## src/rtl/multibyte_adder_seq_pkg.sv

```systemverilog
// Shared constants and state encoding for the byte-serial wide adder.
package multibyte_adder_seq_pkg;

  localparam int BYTE_W = 8;

  typedef enum logic [1:0] {
    IDLE = 2'd0,
    RUN  = 2'd1,
    DONE = 2'd2
  } state_t;

endpackage

```

## src/rtl/adder_byte_slice.sv

```systemverilog
// Combinational 8-bit add slice with carry-in and carry-out.
module adder_byte_slice (
  input  logic [7:0] x,
  input  logic [7:0] y,
  input  logic       ci,
  output logic [7:0] s,
  output logic       co
);

  assign {co, s} = {1'b0, x} + {1'b0, y} + {8'b0, ci};

endmodule

```

## src/rtl/multibyte_adder_seq.sv

```systemverilog
// Byte-serial NBYTES-wide add/subtract built around one shared 8-bit slice,
// LSB first through a registered carry, with valid/ready on both sides.
module multibyte_adder_seq
  import multibyte_adder_seq_pkg::*;
#(
  parameter int NBYTES = 4
) (
  input  logic                   clk,
  input  logic                   rst,
  input  logic                   start_valid,
  output logic                   start_ready,
  input  logic [8*NBYTES-1:0]    a,
  input  logic [8*NBYTES-1:0]    b,
  input  logic                   cin,
  input  logic                   sub,
  output logic                   done_valid,
  input  logic                   done_ready,
  output logic [8*NBYTES-1:0]    sum,
  output logic                   cout,
  output logic                   ovf,
  output logic                   busy
);

  localparam int W     = BYTE_W * NBYTES;
  localparam int IDX_W = $clog2(NBYTES);
  localparam logic [IDX_W-1:0] LAST_IDX = IDX_W'(NBYTES - 1);

  state_t             state, state_next;
  logic [IDX_W-1:0]   idx;
  logic               carry;
  logic [W-1:0]       a_sh, b_sh, sum_sh;
  logic               cout_r, ovf_r;
  logic [BYTE_W-1:0]  slice_s;
  logic               slice_co;
  logic               accept, last_byte;

  assign accept    = start_valid && (state == IDLE);
  assign last_byte = (state == RUN) && (idx == LAST_IDX);

  adder_byte_slice u_slice (
    .x  (a_sh[BYTE_W-1:0]),
    .y  (b_sh[BYTE_W-1:0]),
    .ci (carry),
    .s  (slice_s),
    .co (slice_co)
  );

  // NOTE: sequential state uses non-blocking assignments so every register
  // samples pre-edge values regardless of process evaluation order.
  always_ff @(posedge clk or posedge rst) begin
    if (rst) state <= IDLE;
    else     state <= state_next;
  end

  // NOTE: state_next gets a default before the case so no path leaves it
  // unassigned, which would otherwise infer a latch.
  always_comb begin
    state_next = state;
    unique case (state)
      IDLE:    if (accept) state_next = RUN;
      RUN:     if (last_byte) state_next = DONE;
      DONE:    if (done_ready) state_next = IDLE;
      default: state_next = IDLE;
    endcase
  end

  // NOTE: the operand shifters are reset along with the visible result so a
  // mid-operation reset leaves no stale data anywhere in the datapath.
  always_ff @(posedge clk or posedge rst) begin
    if (rst) begin
      idx    <= '0;
      carry  <= 1'b0;
      a_sh   <= '0;
      b_sh   <= '0;
      sum_sh <= '0;
      cout_r <= 1'b0;
      ovf_r  <= 1'b0;
    end else if (accept) begin
      a_sh  <= a;
      b_sh  <= sub ? ~b : b;
      carry <= sub | cin;
      idx   <= '0;
    end else if (state == RUN) begin
      a_sh   <= a_sh >> BYTE_W;
      b_sh   <= b_sh >> BYTE_W;
      sum_sh <= {slice_s, sum_sh[W-1:BYTE_W]};
      carry  <= slice_co;
      idx    <= idx + 1'b1;
      if (last_byte) begin
        // Top byte is in the slice now: its bit 7 carries the sign.
        cout_r <= slice_co;
        ovf_r  <= (a_sh[BYTE_W-1] == b_sh[BYTE_W-1]) &&
                  (slice_s[BYTE_W-1] != a_sh[BYTE_W-1]);
      end
    end
  end

  assign start_ready = (state == IDLE);
  assign done_valid  = (state == DONE);
  assign busy        = (state != IDLE);
  assign sum         = sum_sh;
  assign cout        = cout_r;
  assign ovf         = ovf_r;

endmodule

```

## config.mk

```make
export PLATFORM = asap7
export DESIGN_NAME = multibyte_adder_seq
export DESIGN_NICKNAME = d
export VERILOG_FILES = /design/src/rtl/multibyte_adder_seq_pkg.sv /design/src/rtl/adder_byte_slice.sv /design/src/rtl/multibyte_adder_seq.sv
export SDC_FILE = /design/constraint.sdc
export NUM_CORES = 1
export LEC_CHECK = 0
export ABC_AREA = 1
export BUFFER_PORTS_ARGS = -buffer_cell BUFx3_ASAP7_75t_R
export CORE_MARGIN = 0.75
export CORE_UTILIZATION = 40
export CORNER = BC
export DETAILED_ROUTE_END_ITERATION = 6
export GPL_ROUTABILITY_DRIVEN = 0
export HOLD_SLACK_MARGIN = 2.0
export SYNTH_ARGS = -nofsm -noshare
export SYNTH_HDL_FRONTEND = slang
export SYNTH_SLANG_ARGS = --single-unit
```

## constraint.sdc

```tcl
# times in ps, capacitances in fF
create_clock -name clk -period 370 [get_ports clk]
set_input_delay 74 -clock clk [delete_from_list [all_inputs] [get_ports clk]]
set_output_delay 74 -clock clk [all_outputs]
set_load 0.5 [all_outputs]
```

==> results.cfg, run 1 <==
[outcome]
status = completed

[critical_path]
critPathMaxFanout = 53
crit_path_cell_trace = BUFx3 -> AND2x2 -> INVx1 -> BUFx3
worstSetupStartpoint = state[1]
r2r_start = state[0]
slowest_delay_ps = 54
reg2reg_to = b_sh[26]
startpoint_type = register
rrSetupSlack_ps = 108
crit_type = register to output pin
crit_top_cell = BUFx3
crit_arrival_ps = 220
crit_path_end = busy
crit_slowest_cell = DFFASRHQNx1
crit_required_ps = 296
cp-end-kind = output pin
ff2ff_path_depth = 3

[layout]
fin_area_sq_um = 95.9
n_antenna_cell = 0
area_growth_pct = 20.6
fin_nets = 806
mostFrequentLayoutCell = INVx1
layout_common_cells = 114 x INVx1, 109 x BUFx3, 103 x DFFASRHQNx1, 103 x TIEHIx1, 50 x AND3x1
drive_gt1_frac = 0.246

[synth]
avgSynthCellArea_sq_um = 0.146
synthXorXnorAreaFrac = 0.0746
synth_comb_area_leader = compound AO/OA/AOI/OAI gates
synthAdderAreaFrac = 0.00513
yosys_register_bits = 103
synth_compound_area_frac = 0.185
netlist_area_sq_um = 79.5
ys_warn_count = 1
synthSimpleGateAreaFrac = 0.146
async_flop_share = 1.00
yosys_most_used_dff = DFFASRHQNx1
ys_seq_area_frac = 0.491
synth.distinct_cells = 27
synth.largest_area_cell = DFFASRHQNx1
synth_top_area_share = 0.491
synth.area.top_cells = DFFASRHQNx1 49%, AO221x1 8.8%, XOR2x2 6.7%, INVx1 6.3%, AND3x1 5.5%
synth_cells = 545

[drt]
wl_m4_microns = 155
ant_nets = 0
wl_mm = 1.48
wire_per_inst_microns = 1.75
vias_per_cell = 6.42
drtIter0Drc = 218
wl_m2_microns = 551
vias = 5415
drcViolationCount = 0
wl_m3_microns = 718
dr.pass1.iters = 4

[clock_network]
clk_latency_ps = 51
clk_pin_slew_ps = 23
root_buffer = BUFx4
cts_sinks = 103
cts_tree = built
clock_path_buffers = 2
cts_setup_buffers = 0
numCtsBuffers = 9
hold_buffers = 0
htree_levels = 3
cts_resized = 0

[timing]
skew_ps = 3.67
finalSetupTns_ps = 0
finalCritPeriodShare = 0.794
holdWs_ps = 32.2
finalSetupViolations = 0
maxSlewHeadroom = 0.515
maxSlewViolCount = 0
worstMarginPinSlew_ps = 155
post-route-min-period_ps = 294
timing.fmax_ghz = 3.40
final-hold-violation-count = 0
rsz0062_at_grt = false

[power]
p_leak_nw = 43.6
power_density_nw_per_um2 = 23600
p_seq_frac = 0.356
switching_share = 0.394
max-vdd-ir-drop_v = 0.00555
internal-power_w = 0.00137
power.share.combinational = 0.532
p_switching_w = 0.000891
p_clk_frac = 0.112
finalPower_w = 0.00226

[floorplanning]
rows = 52
die_x_microns = 15.6
io_pins = 107
initial_core_util = 0.402
coreArea_sq_um = 198
die_area_sq_um = 243
die_h_microns = 15.6

[run]
maxCapViolCount = 0

[global_routing]
overflow = 0
grt_pass1_wl_mm = 2.40
grt_pass1_vias = 5146
grt_start_max_net_pins = 84
track_usage = 0.0763

[worst_hold_path]
hold_path_class = primary input to async pin

[place]
place_area_sq_um = 94.1
port_buffers = 106
post-dp-hpwl_mm = 1.03
## synth_stat cells (2+ instances only)
cell	count
AND2x2	3
AO21x1	37
AOI21x1	9
INVx1	115
OAI21x1	7
DFFASRHQNx1	103
AO32x1	16
NOR2x2	3
BUFx3	7
XOR2x2	33
NOR2x1	44
OR2x2	8
INVx2	2
AO221x1	48
XNOR2x2	4
AND3x1	50
FAx1	2
NAND2x1	20
BUFx2	26
## cell type report
type                    count  area (sq um)
clock buffers              11          1.39
clock inverters             5         0.452
fillers                  1037           102
inverters                 117          5.16
multi-input cells         290          32.7
flip-flops and latches    103          39.0
well taps                 104          3.03
tie cells                 103          4.51
repair buffers            110          9.68
## worst max-delay path: cells and delay by family (launching register included)
| kind | cells | cell delay (ps) |
|---|---|---|
| AND/OR/NAND/NOR | 1 | 40 |
| buffers and inverters | 3 | 71 |
| flip-flops | 1 | 54 |
## metrics by stage
stage               std cells  setup WS (ps)  utilization
finish                    843           76.2        0.485
global route              843           66.9        0.485
CTS                       843           74.2        0.485
floorplan                 647            107            -
global placement          827           90.0        0.475
detailed placement        827           88.7        0.475
## kinds of logic (layout without fill, tap and decap cells)
| kind of cell | after synthesis | in the layout |
|---|---|---|
| adders and majority gates | 2 | 2 |
| buffers and inverters | 151 | 243 |
| DFF | 103 | 103 |
| xor gates and xnor gates | 37 | 37 |
| other | 1 | 103 |
| AOI/OAI and AO/OA | 122 | 122 |
| and+or+nand+nor | 129 | 129 |
## sequential cells by signal (all words and copies together) (netlist names)
signal / cells
b_sh: 32
idx: 2
state: 2
ovf: 1
a_sh: 32
carry: 1
sum: 32
cout: 1
## power by group through the flow
stage / Clock [W] / Combinational (W) / Sequential (W)
2_1_floorplan: 0 / 0.00104 / 0.000806
3_3_place_gp: 0 / 0.00120 / 0.000819
3_5_place_dp: 0 / 0.00121 / 0.000821
4_1_cts: 0.000257 / 0.00121 / 0.000808
5_1_grt: 0.000271 / 0.00127 / 0.000819
6_report: 0.000252 / 0.00120 / 0.000805
## per-layer routing
metal  part of all wire  track usage  up-vias
M1                    -            -     2063
M2                 0.37        0.173     2959
M3                 0.49        0.151      331
M4                 0.11       0.0255       62
M5                0.035       0.0256        0
M6                    0            0        0
M7                    0            0        -
## how the worst min path moves through the flow
stage	start	end	cells past startpoint
after floorplan	sum[26]	sum[26]	1
after global placement	sum[26]	sum[26]	1
after detailed placement	sum[26]	sum[26]	1
after CTS	a[26]	a_sh[26]	2
after global routing	rst	a_sh[3]	2
final	rst	a_sh[3]	2
(Power assumes the default switching activity.)
==> run 2, diff against run 1 <==
--- a/config.mk
+++ b/config.mk
@@ -5,7 +5,7 @@
 export SDC_FILE = /design/constraint.sdc
 export NUM_CORES = 1
 export LEC_CHECK = 0
-export ABC_AREA = 1
+export ABC_AREA = 0
 export BUFFER_PORTS_ARGS = -buffer_cell BUFx3_ASAP7_75t_R
 export CORE_MARGIN = 0.75
 export CORE_UTILIZATION = 40
==> constraint.sdc (replaced) <==
# times in ps, capacitances in fF
create_clock -name clk -period 255 [get_ports clk]
set_input_delay 51 -clock clk [delete_from_list [all_inputs] [get_ports clk]]
set_output_delay 51 -clock clk [all_outputs]
set_load 0.5 [all_outputs]
==> run 2 against run 1 <==
Synthesized cell count decreased by 9.2%; routed wire length increased by 6.7%; critical path type unchanged; design area decreased by 0.33%.
==> results.cfg, run 2 <==
[clock_network]
clk_latency_ps = 50
cts_setup_buffers = 0
cts_resized = 0
clock_path_buffers = 2
numCtsBuffers = 9
hold_buffers = 0
cts_tree = built
clk_pin_slew_ps = 23
cts_sinks = 103
htree_levels = 3
root_buffer = BUFx4

[layout]
n_antenna_cell = 0
drive_gt1_frac = 0.375
fin_area_sq_um = 95.6
fin_nets = 761
seq_area_sq_um = 39.0
multi_input_area_sq_um = 33.5
stdcell_count = 796
layout_common_cells = 115 x BUFx3, 103 x DFFASRHQNx1, 103 x TIEHIx1
mostFrequentLayoutCell = BUFx3
area_growth_pct = 21.5
n_fill_cell = 1018

[drt]
vias_per_cell = 6.63
ant_nets = 0
wire_per_inst_microns = 1.98
wl_mm = 1.58
drtIter0Drc = 128
dr.pass1.iters = 4
drcViolationCount = 0
vias = 5276

[synth]
ys_warn_count = 1
ys_seq_area_frac = 0.496
synth.area.top_cells = DFFASRHQNx1 50%, XNOR2x2 8.0%, OAI21x1 5.6%, OA21x2 5.6%, OR3x1 3.9%
avgSynthCellArea_sq_um = 0.159
async_flop_share = 1.00
synth_common_cells = 103 x DFFASRHQNx1, 67 x INVx1, 43 x OA21x2
netlist_area_sq_um = 78.7
synth_top_area_share = 0.496
synth.distinct_cells = 33
yosys_most_used_dff = DFFASRHQNx1
synthMostInstantiatedCell = DFFASRHQNx1
synth.largest_area_cell = DFFASRHQNx1
yosys_register_bits = 103
synth_cells = 495

[floorplanning]
coreArea_sq_um = 193
initial_core_util = 0.408
die_h_microns = 15.5
die_x_microns = 15.5
rows = 51
die_area_sq_um = 241
io_pins = 107

[power]
power.share.combinational = 0.556
internal-power_w = 0.00223
power_density_nw_per_um2 = 37500
p_switching_w = 0.00136
max-vdd-ir-drop_v = 0.00804
finalPower_w = 0.00359
p_seq_frac = 0.343
p_leak_nw = 46.1
switching_share = 0.379
p_clk_frac = 0.101

[timing]
final-hold-violation-count = 0
timing.fmax_ghz = 4.08
rsz0062_at_grt = false
maxSlewViolCount = 0
maxSlewHeadroom = 0.694
skew_ps = 3.94
post-route-min-period_ps = 245
finalSetupTns_ps = 0
worstMarginPinSlew_ps = 97.9
finalSetupViolations = 0
finalCritPeriodShare = 0.961

[run]
maxCapViolCount = 0

[global_routing]
overflow = 0
grt_start_max_net_pins = 51
grt_pass1_vias = 5013
track_usage = 0.0826
grt_pass1_wl_mm = 2.56

[critical_path]
crit_arrival_ps = 194
critPathMaxFanout = 23
rrSetupSlack_ps = 26
cp-end-kind = output pin
crit_type = register to output pin
reg2reg_to = cout
ff2ff_path_depth = 9
r2r_start = a_sh[0]
startpoint_type = register
crit_required_ps = 204
worstSetupStartpoint = state[1]
crit_path_end = done_valid

[place]
port_buffers = 106
place_area_sq_um = 93.8
post-dp-hpwl_mm = 1.13
dp_cells = 780

[outcome]
status = completed

[worst_hold_path]
hold_path_class = primary input to async pin
==> run 2: worst min-delay path by stage <==
| stage | start | endpoint | slack [ps] | cells past startpoint |
|---|---|---|---|---|
| 6_report | rst | b_sh[8] | 11 | 2 |
| 5_1_grt | rst | b_sh[8] | 7 | 2 |
| 4_1_cts | rst | b_sh[8] | 9 | 2 |
| 3_5_place_dp | b_sh[11] | b_sh[11] | 38 | 1 |
| 3_3_place_gp | b_sh[11] | b_sh[11] | 38 | 1 |
| 2_1_floorplan | b_sh[21] | b_sh[21] | 37 | 1 |
==> run 2: final cells by class <==
type | count | area share
Tap cell | 102 | 0.0311
Multi-Input combinational cell | 285 | 0.351
Clock buffer | 11 | 0.0139
Sequential cell | 103 | 0.408
Tie cell | 103 | 0.0471
Timing Repair Buffer | 120 | 0.113
Inverter | 67 | 0.0308
Clock inverter | 5 | 0.00488
==> run 2: power by group through the flow <==
stage	combinational, W	clock [W]	sequential [W]
floorplan	0.00172	0	0.00122
global placement	0.00199	0	0.00125
detailed placement	0.00200	0	0.00125
CTS	0.00201	0.000364	0.00123
global route	0.00210	0.000384	0.00125
finish	0.00200	0.000361	0.00123
==> run 2: cell families (layout without fill, tap and decap cells) <==
kind of cell | Yosys count | in the layout | synth area share
and+or+nand+nor | 71 | 71 | 0.0816
other | 1 | 103 | 0.000556
AOI/OAI and AO/OA | 162 | 162 | 0.240
DFF | 103 | 103 | 0.496
adders and majority gates | 8 | 8 | 0.0152
buffers and inverters | 106 | 203 | 0.0766
xor gates and xnor gates | 44 | 44 | 0.0901
==> run 2: per-layer routing <==
metal | track usage | vias up | wire length (microns)
M7 | 0 | - | 0
M6 | 0 | 0 | 0
M5 | 0.0258 | 2 | 55
M4 | 0.0209 | 69 | 119
M3 | 0.160 | 288 | 769
M2 | 0.199 | 2968 | 630
M1 | - | 1949 | -
==> run 2: stage by stage <==
step	hold WS, ps	util	worst slack [ps]
global route	6.51	0.496	1.22
global placement	37.5	0.487	34.2
CTS	9.29	0.496	9.49
finish	10.8	0.496	9.82
floorplan	36.5	-	14.6
detailed placement	37.8	0.487	31.4
==> run 2: critical path: stages (launching register included) <==
cell,delay (ps)
DFFASRHQNx1,57
BUFx3,32
INVx1,19
AND2x2,20
BUFx3,12
==> run 3, diff against run 2 <==
==> constraint.sdc (replaced) <==
# times in ps, capacitances in fF
create_clock -name clk -period 196 [get_ports clk]
set_input_delay 39.2 -clock clk [delete_from_list [all_inputs] [get_ports clk]]
set_output_delay 39.2 -clock clk [all_outputs]
set_load 0.5 [all_outputs]
==> run 3 against run 2 <==
The run now ends with negative setup slack unresolved; global-route usage rose by 0.16 points; worst hold slack got worse by 5.6 ps; register-to-register slack got worse by 52 ps; non-clock buffer count rose by 53; power rose by 36%; cell count rose by 6.7%; die area did not move; critical endpoint is now cout.
==> results.cfg, run 3 (same netlist as run 2, synthesis figures left out) <==
[drt]
wire_per_inst_microns = 1.90
vias = 5479
drtIter0Drc = 164
dr.pass1.iters = 4
wl_mm = 1.61
vias_per_cell = 6.45
drcViolationCount = 0
ant_nets = 0

[layout]
final_util = 0.523
drive_gt1_frac = 0.427
layout_common_cells = 135 x BUFx3, 103 x DFFASRHQNx1, 103 x TIEHIx1
n_antenna_cell = 0
area_growth_pct = 28.1
fin_area_sq_um = 101
mostFrequentLayoutCell = BUFx3
n_fill_cell = 1015
fin_nets = 814

[power]
power_density_nw_per_um2 = 48600
p_leak_nw = 50.2
max-vdd-ir-drop_v = 0.0151
finalPower_w = 0.00490

[outcome]
violations = negative setup slack
status = finished with violations

[timing]
skew_ps = 5.71
post-route-min-period_ps = 222
holdWs_ps = 5.24
rsz0062_at_grt = true
maxSlewViolCount = 0
timing.fmax_ghz = 4.50
maxSlewHeadroom = 0.629
fin_ws_ps = -26.1
worstMarginPinSlew_ps = 119
finalSetupViolations = 7
finalCritPeriodShare = 1.13
final-hold-violation-count = 0

[clock_network]
cts_tree = built
numCtsBuffers = 9
cts_sinks = 103
clk_pin_slew_ps = 24
clock_path_buffers = 2
clk_latency_ps = 53
root_buffer = BUFx4
htree_levels = 3

[place]
post-dp-hpwl_mm = 1.15
port_buffers = 106
place_area_sq_um = 95.6

[critical_path]
crit_type = register to register
critPathMaxFanout = 2
cp-end-kind = register
crit_required_ps = 233
crit_slowest_cell = DFFASRHQNx1
slowest_delay_ps = 45
crit_arrival_ps = 259
crit_path_cell_trace = INVx2 -> FAx1 -> INVx1 -> FAx1 -> MAJx2 -> MAJx2 -> OA21x2 -> OR3x1 -> AOI22x1
startpoint_type = register

[global_routing]
busiest_layer = M2
grt_start_max_net_pins = 62
use_m4 = 0.0204
grt_util_m2 = 0.200
grt_pass1_vias = 5342
track_usage = 0.0843
overflow = 0
m3_usage = 0.166
grt_pass1_wl_mm = 2.62

[floorplanning]
initial_core_util = 0.408
die_area_sq_um = 241
die_x_microns = 15.5
coreArea_sq_um = 193
die_h_microns = 15.5
rows = 51
io_pins = 107

[worst_hold_path]
hold_path_class = primary input to register

[run]
maxCapViolCount = 0
run 3: cell count changes in the layout (fill, tap and decap cells not counted), sizes merged:
| cell | change |
|---|---|
| CKINVDC | +2 |
| BUF | +52 |
| INV | -1 |
run 3: cell type report:
cell class	instances	area, sq um	share of cell area
Clock buffer	10	1.15	0.0114
Clock inverter	6	1.04	0.0103
Inverter	67	3.03	0.0301
Multi-Input combinational cell	285	33.6	0.334
Sequential cell	103	39.0	0.387
Tap cell	102	2.97	0.0295
Tie cell	103	4.51	0.0447
Timing Repair Buffer	173	15.4	0.153
run 3: per-layer routing:
metal / wire length (microns) / share of wire
M2: 639 / 0.40
M3: 797 / 0.50
M4: 116 / 0.072
M5: 57 / 0.035
M6: 0 / 0
M7: 0 / 0
run 3: power by group:
| group | total, W | internal (W) | leakage [nW] | switching [W] |
|---|---|---|---|---|
| registers | 0.00159 | 0.00135 | 12.0 | 0.000237 |
| logic | 0.00284 | 0.00153 | 36.8 | 0.00130 |
| clock network | 0.000470 | 0.000172 | 1.40 | 0.000299 |
run 3: worst max-delay path: cells and delay by family (launching register included):
kind	cells	cell delay, ps
simple gates	1	25
compound gates	2	31
buf+inv	2	26
fa+ha+maj	4	81
flops	1	45
run 3: repair_timing:
action                                  CTS  global route
cloned                                    1             1
hold endpoints to repair                 22             4
endpoints found under the setup margin    7            34
resized for setup                         5             8
setup buffers                             7             2
pin swaps                                 2             8
hold buffers                             22             4
run 3: worst paths after layout:
kind	from	end	slack (ps)	cells past startpoint
min in group asynchronous	rst	b_sh[10]	8	4
worst max register to register	b_sh[0]	cout	-26	9
worst min register to register	b_sh[11]	b_sh[11]	38	1
worst min-delay path	b[24]	b_sh[24]	5	3
worst max-delay path	b_sh[0]	cout	-26	9
max in group asynchronous	rst	state[1]	121	5
run 3: stage by stage:
stage,cells,TNS (ps),setup slack [ps]
after floorplan,597,-53.4,-18.2
after global placement,798,-78.1,-21.9
after detailed placement,798,-94.6,-25.1
after CTS,844,-104,-25.9
after global routing,849,-160,-33.9
final,849,-110,-26.1
